$ cat src/rtl/mem_copy_pkg.sv
// Shared types for the memory copy/fill engine: FSM state encoding and mode constants.
package mem_copy_pkg;

   typedef enum logic [1:0] {
      ST_IDLE  = 2'd0,
      ST_READ  = 2'd1,
      ST_WRITE = 2'd2,
      ST_DONE  = 2'd3
   } state_t;

   localparam logic MODE_COPY = 1'b0;
   localparam logic MODE_FILL = 1'b1;

endpackage

$ cat src/rtl/mem_copy_engine.sv
// Bus master that copies a block of words between memory regions, or fills a region
// with a constant, through the single-port data memory interface.
module mem_copy_engine #(
   parameter int ADDR_W = 32,
   parameter int DATA_W = 32,
   parameter int LEN_W  = 16
) (
   input  logic              clk,
   input  logic              reset,
   input  logic              start,
   input  logic              mode,
   input  logic [ADDR_W-1:0] src_addr,
   input  logic [ADDR_W-1:0] dst_addr,
   input  logic [LEN_W-1:0]  length,
   input  logic [DATA_W-1:0] fill_value,
   output logic              busy,
   output logic              done,
   output logic [LEN_W-1:0]  words_done,
   output logic [ADDR_W-1:0] mem_address,
   output logic [DATA_W-1:0] mem_write_data,
   output logic              mem_write,
   input  logic [DATA_W-1:0] mem_read_data
);
   import mem_copy_pkg::*;

   state_t            state_q, state_d;
   logic              mode_q, mode_d;
   logic [ADDR_W-1:0] src_q, src_d;
   logic [ADDR_W-1:0] dst_q, dst_d;
   logic [LEN_W-1:0]  rem_q, rem_d;
   logic [LEN_W-1:0]  words_done_q, words_done_d;
   logic [DATA_W-1:0] data_q, data_d;
   logic [DATA_W-1:0] fill_q, fill_d;

   // Next-state and datapath update for the transfer sequencer.
   always_comb begin
      state_d      = state_q;
      mode_d       = mode_q;
      src_d        = src_q;
      dst_d        = dst_q;
      rem_d        = rem_q;
      words_done_d = words_done_q;
      data_d       = data_q;
      fill_d       = fill_q;
      case (state_q)
         ST_IDLE: begin
            if (start) begin
               mode_d       = mode;
               src_d        = src_addr;
               dst_d        = dst_addr;
               rem_d        = length;
               fill_d       = fill_value;
               words_done_d = '0;
               if (length == '0) begin
                  state_d = ST_DONE;
               end else if (mode == MODE_FILL) begin
                  state_d = ST_WRITE;
               end else begin
                  state_d = ST_READ;
               end
            end else begin
               state_d = ST_IDLE;
            end
         end
         ST_READ: begin
            data_d  = mem_read_data;
            state_d = ST_WRITE;
         end
         ST_WRITE: begin
            src_d        = src_q + ADDR_W'(1);
            dst_d        = dst_q + ADDR_W'(1);
            rem_d        = rem_q - LEN_W'(1);
            words_done_d = words_done_q + LEN_W'(1);
            if (rem_q == LEN_W'(1)) begin
               state_d = ST_DONE;
            end else if (mode_q == MODE_FILL) begin
               state_d = ST_WRITE;
            end else begin
               state_d = ST_READ;
            end
         end
         ST_DONE: state_d = ST_IDLE;
         default: state_d = ST_IDLE;
      endcase
   end

   // State and datapath registers, cleared by the synchronous reset.
   always_ff @(posedge clk) begin
      if (reset) begin
         state_q      <= ST_IDLE;
         mode_q       <= MODE_COPY;
         src_q        <= '0;
         dst_q        <= '0;
         rem_q        <= '0;
         words_done_q <= '0;
         data_q       <= '0;
         fill_q       <= '0;
      end else begin
         state_q      <= state_d;
         mode_q       <= mode_d;
         src_q        <= src_d;
         dst_q        <= dst_d;
         rem_q        <= rem_d;
         words_done_q <= words_done_d;
         data_q       <= data_d;
         fill_q       <= fill_d;
      end
   end

   // Memory port decode; reset withholds the strobe so an aborted transfer commits nothing more.
   always_comb begin
      busy           = 1'b0;
      done           = 1'b0;
      mem_write      = 1'b0;
      mem_address    = '0;
      mem_write_data = '0;
      case (state_q)
         ST_READ: begin
            busy        = 1'b1;
            mem_address = src_q;
         end
         ST_WRITE: begin
            busy           = 1'b1;
            mem_write      = ~reset;
            mem_address    = dst_q;
            mem_write_data = (mode_q == MODE_FILL) ? fill_q : data_q;
         end
         ST_DONE: done = 1'b1;
         default: busy = 1'b0;
      endcase
   end

   assign words_done = words_done_q;

endmodule

$ cat config.mk
export PLATFORM = ihp-sg13g2
export DESIGN_NAME = mem_copy_engine
export DESIGN_NICKNAME = d
export VERILOG_FILES = /design/src/rtl/mem_copy_pkg.sv /design/src/rtl/mem_copy_engine.sv
export SDC_FILE = /design/constraint.sdc
export NUM_CORES = 1
export LEC_CHECK = 0
export ABC_CLOCK_PERIOD_IN_PS = 2200
export BUFFER_PORTS_ARGS = -buffer_cell sg13g2_buf_2
export CAP_MARGIN = 20
export CORE_MARGIN = 24
export CORE_UTILIZATION = 61
export CTS_CLUSTER_DIAMETER = 120
export CTS_CLUSTER_SIZE = 8
export DETAILED_ROUTE_END_ITERATION = 7
export GPL_TIMING_DRIVEN = 0
export PLACE_DENSITY = 0.89
export REMOVE_ABC_BUFFERS = 1
export SYNTH_ARGS = -nofsm -noshare
export SYNTH_HDL_FRONTEND = slang
export SYNTH_SLANG_ARGS = --single-unit
$ cat constraint.sdc
create_clock -name clk -period 2.2 [get_ports clk]
set_clock_uncertainty 0.15 [all_clocks]
set_input_delay 0.11 -clock clk [delete_from_list [all_inputs] [get_ports clk]]
set_output_delay 0.11 -clock clk [all_outputs]
set_load 0.02 [all_outputs]
==> summary.md, run 1 <==
| Metric | Value |
|---|---|
| Outcome | finished with violations |
| Failing checks | fanout limit |
| Element type at the critical path end | flop |
| Routability cong. | 0.5817 |
| Finished Core Util | 87.85% |
| Slew at the pin closest to its max-slew limit | 457.8 ps |
| Hold Worst Slack | 75.10 ps |
| Vias in the first global route | 11780 |
| Simple-gate share of the synthesized area | 25.90% |
| Synth top area share | 44.17% |
| # diodes | 0 |
| Fin worst setup slack | 16.74 ps |
| Fillers | 842 |
| Max Slew Vio Count | 0 |
| Vias per cell | 6.799 |
| Total power | 8.811 mW |
| RSZ-0062 raised after global routing | no |
| Final Instance Count excl. Fillers | 1867 |
| Die extent in x | 220.2 µm |
| H-Tree Depth | 5 |
| Yosys top cell by area | dfrbpq_1 |
| Antenna-violating nets left | 0 |
| IO Port Bufs | 230 |
| Main combinational cell family by area after synthesis | simple AND/OR/NAND/NOR gates |
| Taps Inserted | 0 |
| Synth area leaders | dfrbpq_1 (44%), a21oi_1 (8.7%), nand2_1 (8.7%) |
| WL per Instance | 33.25 µm |
| Detailed Route WL | 62090 µm |
| Top post-synthesis cells by count | nand2_1 (217), a21oi_1 (174), dfrbpq_1 (163) |
| Pre-CTS setup slack | -365.3 ps |
| # clock sinks | 163 |
| Share of cells above drive strength 1 | 16.55% |
| Multiplexer area fraction after synthesis | 1.305% |
| Final min period | 2183 ps |
| GRT Util Overall | 16.35% |
| First DRT Iteration DRCs | 1626 |
| Inserted Clock Buffers | 49 |
| Peak VDD IR | 6.565 mV |
| Half-perimeter wire length after placement | 38370 µm |
| XOR/XNOR Fraction of Synth Area | 0.3212% |
| First-pass DRT Iterations | 6 |
| Mapped cell area | 18080 µm² |
| IO Pins | 231 |
| Sequential-to-total area share from yosys stat | 44.17% |
| Syn Inst Count | 1266 |
| Initial antenna violation count | 0 |
| Largest net degree at the start of global routing | 17 |
| Post-synthesis compound-gate area fraction | 19.37% |
| Hold Crit Class | in2reg |
| GRT overflow | 0 |
| Fin. Hold Viols | 0 |
| Avg Cell Area, Syn | 14.28 µm² |
| Worst-path fanout max | 8 |
| Seq cells post-synth | 163 |
| Num rows | 44 |
| Finished Cell Area | 25110 µm² |
| PwrDens | 350.9 nW/µm² |
| Critical Path RT | 2280 ps |
| LEAKAGE | 452.6 nW |
| Placed Area | 21150 µm² |
| Die Area | 48470 µm² |
| Prevailing post-synth register cell | dfrbpq_1 |
| Worst path arrival time | 2270 ps |
| Startpoint Class | flop |
| # placed instances | 1671 |
| FF+latch area | 7987 µm² |
| Top-count cell post-synth | nand2_1 |
| Max-fanout violation count | 1 |
| Slew headroom | 81.74% |
| Setup_tns | 0 ps |
| Period utilization | 99.24% |
| Worst skew pair latency | 380 ps |
| Multi-input logic area | 8482 µm² |
| # Max-Cap Violations | 0 |
| Yosys warns | 1 |
| CTS tree | done |
| DR DRC count | 0 |
| DR vias | 12690 |
| Post-CTS Setup Inserts | 0 |
| Root Driver | buf_8 |
| Area of the core | 28580 µm² |
| Yosys cell types | 35 |
| Global-route wire length before repair | 89970 µm |
| Final net count | 2014 |
| Fmax achieved | 0.4580 GHz |
| Starting Density | 63.26% |
| Maximum clock path buffer count | 3 |
| Die span in y | 220.2 µm |
| Synth-to-Final Area Change | 38.88% |
| Crit Path Class | reg2reg |
| Clk slew on worst S/H paths | 30 ps |
| Setup Viol. Count Final | 0 |
==> report_power, final <==
part,switching [mW],internal (mW)
sequential,0.146,4.28
clock,1.09,2.16
combinational,0.663,0.475
total,1.90,6.91
==> layer usage <==
| metal | global-route usage (%) | routed length (µm) | up-vias |
|---|---|---|---|
| Metal1 | - | - | 5559 |
| Metal2 | 42.14 | 28330 | 5896 |
| Metal3 | 22.80 | 24790 | 1210 |
| Metal4 | 2.913 | 8787 | 28 |
| Metal5 | 0 | 176 | - |
==> registers in the layout (all words and copies together), names as in the netlist <==
register	flops
data_q	32
dst_q	32
fill_q	32
mode_q	1
rem_q	16
src_q	32
state_q	2
words_done	16
==> worst max-delay path: stages, from the launching register on <==
cell	delay [ps]
dfrbpq_2	240
buf_4	130
nor2b_1	100
buf_2	150
buf_2	120
buf_2	130
nor2_1	220
buf_2	230
buf_1	240
a22oi_1	140
or2_1	140
o21ai_1	50
==> final cells by class <==
| type | instances | area share, % |
|---|---|---|
| Inverter | 68 | 1.481 |
| Clock inverter | 3 | 0.06504 |
| Clock buffer | 49 | 5.991 |
| Multi-Input combinational cell | 903 | 33.78 |
| Tie cell | 163 | 4.712 |
| Timing Repair Buffer | 518 | 22.16 |
| Sequential cell | 163 | 31.81 |
==> worst paths after layout <==
check | startpoint | to | slack [ps] | cells past startpoint
worst max-delay path | state_q[1] | dst_q[23] | 20 | 11
worst min-delay path | reset | words_done[8] | 80 | 4
worst max register to register | state_q[1] | dst_q[23] | 20 | 11
worst min register to register | data_q[29] | data_q[29] | 150 | 2
==> cells by family after synthesis <==
kind of cell / count (synthesis)
buffers and inverters: 199
AOI/OAI and AO/OA: 353
xor gates and xnor gates: 4
muxes: 13
DFF: 163
other: 1
and+or+nand+nor: 533
==> cells in the final DEF, fill, tap and decap left out, types with 31 or more instances in the layout <==
cell	count
nor2_1	50
o21ai_1	86
buf_8	33
a22oi_1	52
dlygate4sd3_1	147
a21oi_1	174
nand3_1	35
tiehi	163
nand2_1	217
a221oi_1	31
dfrbpq_1	162
buf_1	124
inv_1	70
nand2b_1	46
nor3_1	50
buf_2	243
==> repair_timing <==
action | in CTS | in global routing
hold buffers | 147 | 0
endpoints found under the hold margin | 147 | 0
pin swaps | 0 | 1
setup endpoints to repair | 89 | 69
resized for setup | 11 | 12
No activity file was read; power rests on OpenSTA's default activity.
==> inputs of run 2 (changes only) <==
BUFFER_PORTS_ARGS = -buffer_cell sg13g2_buf_4   (was -buffer_cell sg13g2_buf_2)
==> run 2 against run 1 <==
The run still ends with fanout limit unresolved. Wire length rose by 5.5%. Cell count grew 0.16%. Global-route usage grew 1.1 points. Non-clock buffer count up 3. Sequential share of layout area shrank 1.6 points. Final area grew 5.2%. Clock power hardly changed. Via count increased by 2.1%. Critical path depth is the same. First-iteration DRC count fell by 8.4%. Worst setup slack worse by 8.2 ps. Critical path type unchanged.
==> summary.md, run 2 (synthesized netlist as in run 1, its figures left out) <==
| Metric | Value |
|---|---|
| Psw | 1.940 mW |
| Finished Core Util | 92.39% |
| First DRT Iteration DRCs | 1490 |
| IO Port Bufs | 230 |
| IO Pins | 231 |
| Worst-path fanout max | 8 |
| Most frequent cells in the layout | buf_4 (235), nand2_1 (216), a21oi_1 (174) |
| H-Tree Depth | 5 |
| Most common cell after layout, fill and taps aside | buf_4 |
| Period utilization | 99.61% |
| Slew headroom | 81.02% |
| WL per Instance | 35.04 µm |
| Die Area | 48470 µm² |
| Max-fanout violation count | 1 |
| Global-route wire length before repair | 95700 µm |
| Sequential power share | 49.6% |
| Worst skew pair latency | 380 ps |
| Element type at the critical path end | flop |
| Hold Worst Slack | 149.2 ps |
| Final net count | 2017 |
| Post-CTS Setup Inserts | 0 |
| DR vias | 12960 |
| Outcome | finished with violations |
| Crit Path Class | reg2reg |
| Combinational fraction of design power | 13.9% |
| Critical Path RT | 2240 ps |
| Vias in the first global route | 12380 |
| Half-perimeter wire length after placement | 39870 µm |
| Multi-input logic area | 8490 µm² |
| Power share of the clock group | 36.5% |
| GRT Util Overall | 17.40% |
| DR DRC count | 0 |
| Synth-to-Final Area Change | 46.06% |
| Int Pwr | 6.988 mW |
| Initial antenna violation count | 0 |
| Final Instance Count excl. Fillers | 1870 |
| Die span in y | 220.2 µm |
| FF+latch area | 7987 µm² |
| GRT overflow | 0 |
| # clock sinks | 163 |
| Fillers | 711 |
| Vias per cell | 6.929 |
| First-pass DRT Iterations | 5 |
| Share of cells above drive strength 1 | 16.68% |
| Taps Inserted | 0 |
| Max Slew Vio Count | 0 |
| Startpoint Class | flop |
| FF-to-FF path depth | 11 |
| # Max-Cap Violations | 0 |
| Final min period | 2191 ps |
| # placed instances | 1672 |
| Worst path arrival time | 2230 ps |
| Sw Ratio | 21.73% |
| Num rows | 44 |
| Total power | 8.929 mW |
| Starting Density | 63.26% |
| LEAKAGE | 417.8 nW |
| CTS tree | done |
| Hold Crit Class | in2reg |
| # diodes | 0 |
| Area of the core | 28580 µm² |
| Fin. Hold Viols | 0 |
| Failing checks | fanout limit |
| Setup Viol. Count Final | 0 |
| Fmax achieved | 0.4563 GHz |
| Clk slew on worst S/H paths | 40 ps |
| PwrDens | 338.2 nW/µm² |
| Largest net degree at the start of global routing | 17 |
| Inserted Clock Buffers | 49 |
| Slew at the pin closest to its max-slew limit | 475.9 ps |
| Peak VDD IR | 12.40 mV |
| Routability cong. | 0.5821 |
| Hold path depth | 4 |
| Setup_tns | 0 ps |
| Detailed Route WL | 65520 µm |
| Die extent in x | 220.2 µm |
| Antenna-violating nets left | 0 |
| Root Driver | buf_8 |
| Maximum clock path buffer count | 3 |
[run 2: cell count changes in the layout (fill, tap and decap cells not counted)]
| cell | change |
|---|---|
| nand2_2 | +1 |
| buf_1 | +1 |
| nor2b_2 | +1 |
| dlygate4sd3_1 | +1 |
| nand2_1 | -1 |
| buf_2 | -230 |
| buf_4 | +231 |
| nor2b_1 | -1 |
[run 2: area by class of cell]
class	instances	area share [%]
inverters	68	1.409
repair buffers	521	25.95
clock inverters	3	0.06184
multi-input cells	903	32.15
flip-flops and latches	163	30.25
clock buffers	49	5.696
tie cells	163	4.480
[run 2: per-layer routing]
layer	GRT usage [%]	up-vias	wire length, µm
Metal5	0.03608	-	173
Metal4	4.324	38	10130
Metal3	23.99	1284	25930
Metal2	43.96	6067	29290
Metal1	-	5568	-
[run 2: metrics by stage]
stage	setup WS, ps	instance area (µm²)
final	8.537	26410
after global routing	-22.22	26410
after CTS	31.24	26350
after detailed placement	-155.4	22410
after global placement	-4244	21360
after floorplan	-1561	18020
[run 2: critical path: stages (launching register included)]
cell      delay (ps)
dfrbpq_2         250
buf_4            160
nor2b_2          140
buf_1            150
buf_1            160
buf_4            160
nor2_1            70
buf_1            150
buf_2            150
nor2_1           130
nand2b_1         100
a221oi_1         260
[run 2: power groups by stage]
stage                     sequential, mW  clock, mW  combinational (mW)
after floorplan                     4.41          0               0.491
after global placement              4.45          0               0.882
after detailed placement            4.43          0               0.948
after CTS                           4.41       3.17                1.13
after global routing                4.44       3.37                1.32
final                               4.43       3.26                1.24
[run 2: path summary, 6_finish.rpt]
path                     start         end  slack (ps)
max                 state_q[1]   rem_q[13]           9
min          mem_read_data[28]  data_q[28]         150
max reg2reg         state_q[1]   rem_q[13]           9
min reg2reg         fill_q[16]  fill_q[16]         150
[run 2: what timing repair did]
action / CTS / global route
hold endpoints to repair: 149 / 0
gates resized for setup: 5 / 22
pin swaps: 0 / 1
endpoints found under the setup margin: 27 / 101
hold buffers: 148 / 0
==> inputs of run 3 (changes only) <==
--- a/config.mk
+++ b/config.mk
@@ -9,5 +9,5 @@
 export BUFFER_PORTS_ARGS = -buffer_cell sg13g2_buf_4
 export CAP_MARGIN = 20
-export CORE_MARGIN = 24
+export CORE_MARGIN = 22
 export CORE_UTILIZATION = 61
 export CTS_CLUSTER_DIAMETER = 120
--- a/constraint.sdc
+++ b/constraint.sdc
@@ -3,3 +3,3 @@
 set_input_delay 0.11 -clock clk [delete_from_list [all_inputs] [get_ports clk]]
 set_output_delay 0.11 -clock clk [all_outputs]
-set_load 0.02 [all_outputs]
+set_load 0.05 [all_outputs]
==> run 3 against run 2 <==
Sequential share of layout area is essentially flat. Non-clock buffer count shrank 2. Wire length shrank 5.7%. The run still ends with fanout limit unresolved. Sequential power is essentially flat. Die area shrank 3.6%. Worst hold slack lost 90 ps. Critical endpoint is now dst_q[12]. Cell count shrank 0.11%. Largest power group unchanged. Via count shrank 2.2%. Utilization shrank 2.1 points. First-iteration DRC count shrank 11%. Register-to-register slack gained 70 ps. Clock-buffer cell count is the same.
==> summary.md, run 3 (synthesized netlist as in run 1, its figures left out) <==
| Metric | Value |
|---|---|
| Slew at the pin closest to its max-slew limit | 449.6 ps |
| Worst path arrival time | 2210 ps |
| # clock sinks | 163 |
| Half-perimeter wire length after placement | 39280 µm |
| Peak VDD IR | 6.862 mV |
| CP max stage delay | 270 ps |
| Period utilization | 96.42% |
| Antenna-violating nets left | 0 |
| # diodes | 0 |
| Num rows | 45 |
| Detailed Route WL | 61800 µm |
| Element type at the critical path end | flop |
| Fin. Hold Viols | 0 |
| Starting Density | 61.85% |
| PwrDens | 338.0 nW/µm² |
| Hold Crit Class | in2reg |
| DR vias | 12670 |
| Initial antenna violation count | 0 |
| CTS tree | done |
| Finished Cell Area | 26400 µm² |
| Metal4 Routed Length | 8023 µm |
| Setup Viol. Count Final | 0 |
| Routability cong. | 0.5789 |
| GRT Util Overall | 16.89% |
| LEAKAGE | 459.9 nW |
| First-pass DRT Iterations | 5 |
| RSZ-0062 raised after global routing | no |
| Area of the core | 29230 µm² |
| CP cell instances | buf_4 > nand2b_1 > buf_1 > buf_2 > nand2_1 > buf_1 > buf_1 > nand2_1 > or2_1 > a221oi_1 |
| Hold Worst Slack | 59.54 ps |
| IO Port Bufs | 230 |
| Post-CTS Setup Inserts | 0 |
| Worst-path fanout max | 8 |
| First DRT Iteration DRCs | 1330 |
| Fmax achieved | 0.4714 GHz |
| CP max-delay cell | buf_1 |
| Die extent in x | 216.2 µm |
| Critical Path RT | 2280 ps |
| Placed Area | 22400 µm² |
| Largest net degree at the start of global routing | 17 |
| Synth-to-Final Area Change | 46.01% |
| # Max-Cap Violations | 0 |
| GRT overflow | 0 |
| Max Slew Vio Count | 0 |
| # placed instances | 1671 |
| Slew headroom | 82.07% |
| Clk slew on worst S/H paths | 30 ps |
| Failing checks | fanout limit |
| Outcome | finished with violations |
| Final Instance Count excl. Fillers | 1868 |
| Die Area | 46720 µm² |
| Inserted Clock Buffers | 49 |
| Share of cells above drive strength 1 | 16.81% |
| Most common cell after layout, fill and taps aside | buf_4 |
| Worst skew pair latency | 370 ps |
| Startpoint Class | flop |
| Finished Core Util | 90.30% |
| IO Pins | 231 |
| WL per Instance | 33.08 µm |
| Final net count | 2015 |
| DR DRC count | 0 |
| Maximum clock path buffer count | 3 |
| Final min period | 2121 ps |
| Wire length on Metal2 | 29340 µm |
| Most frequent cells in the layout | buf_4 (234), nand2_1 (216), a21oi_1 (174) |
| Root Driver | buf_8 |
| Top cell by count, worst path | buf_1 |
| Vias per cell | 6.783 |
| H-Tree Depth | 5 |
| Vias in the first global route | 11950 |
| Metal3 wire length | 24240 µm |
| Max-fanout violation count | 1 |
| Global-route wire length before repair | 90990 µm |
| Taps Inserted | 0 |
| Die span in y | 216.2 µm |
| Crit Path Class | reg2reg |
## run 3: layout make-up
class / instances / area (µm²)
clock buffer: 49 / 1504
fill: 762 / 2834
multi-input combinational: 903 / 8493
inverter: 68 / 372.0
sequential: 163 / 7987
clock inverter: 3 / 16.33
tie: 163 / 1183
timing repair buffer: 519 / 6840
## run 3: what timing repair did
action,in CTS,in global routing
endpoints found under the setup margin,82,43
pin swaps,0,1
endpoints found under the hold margin,147,0
hold buffers,147,0
gates resized for setup,20,10
## run 3: per-layer routing
metal / up-vias / GRT usage [%] / part of all wire (%)
Metal1: 5571 / - / -
Metal2: 5899 / 44.17 / 47
Metal3: 1172 / 23.14 / 39
Metal4: 29 / 3.067 / 13
Metal5: - / 0 / 0.30
## run 3: per-stage QoR
stage                     TNS (ps)  setup WS [ps]  power (mW)
after detailed placement     -5948         -389.5       5.428
after CTS                        0          17.67       8.757
after floorplan            -202250          -1561       4.943
after global placement     -638390          -4370       5.381
after global routing             0          13.55       9.123
final                            0          78.83       8.922
## run 3: report_power, final
part / switching, mW / internal (mW) / total [mW]
logic: 0.720 / 0.552 / 1.27
clock network: 1.06 / 2.16 / 3.23
registers: 0.147 / 4.28 / 4.42
## run 3: path summary, 6_finish.rpt
| path | startpoint | to | slack, ps | depth (start not counted) |
|---|---|---|---|---|
| worst max-delay path | state_q[0] | dst_q[12] | 80 | 10 |
| worst max register to register | state_q[0] | dst_q[12] | 80 | 10 |
| worst min-delay path | reset | fill_q[7] | 60 | 4 |
| worst min register to register | fill_q[22] | fill_q[22] | 150 | 2 |
## run 3: worst max-delay path, delay by kind of cell, from the launching register on
family	cells	cell delay, ps
AOI/OAI and AO/OA	1	120
DFF	1	240
buffers and inverters	5	940
and+or+nand+nor	4	520
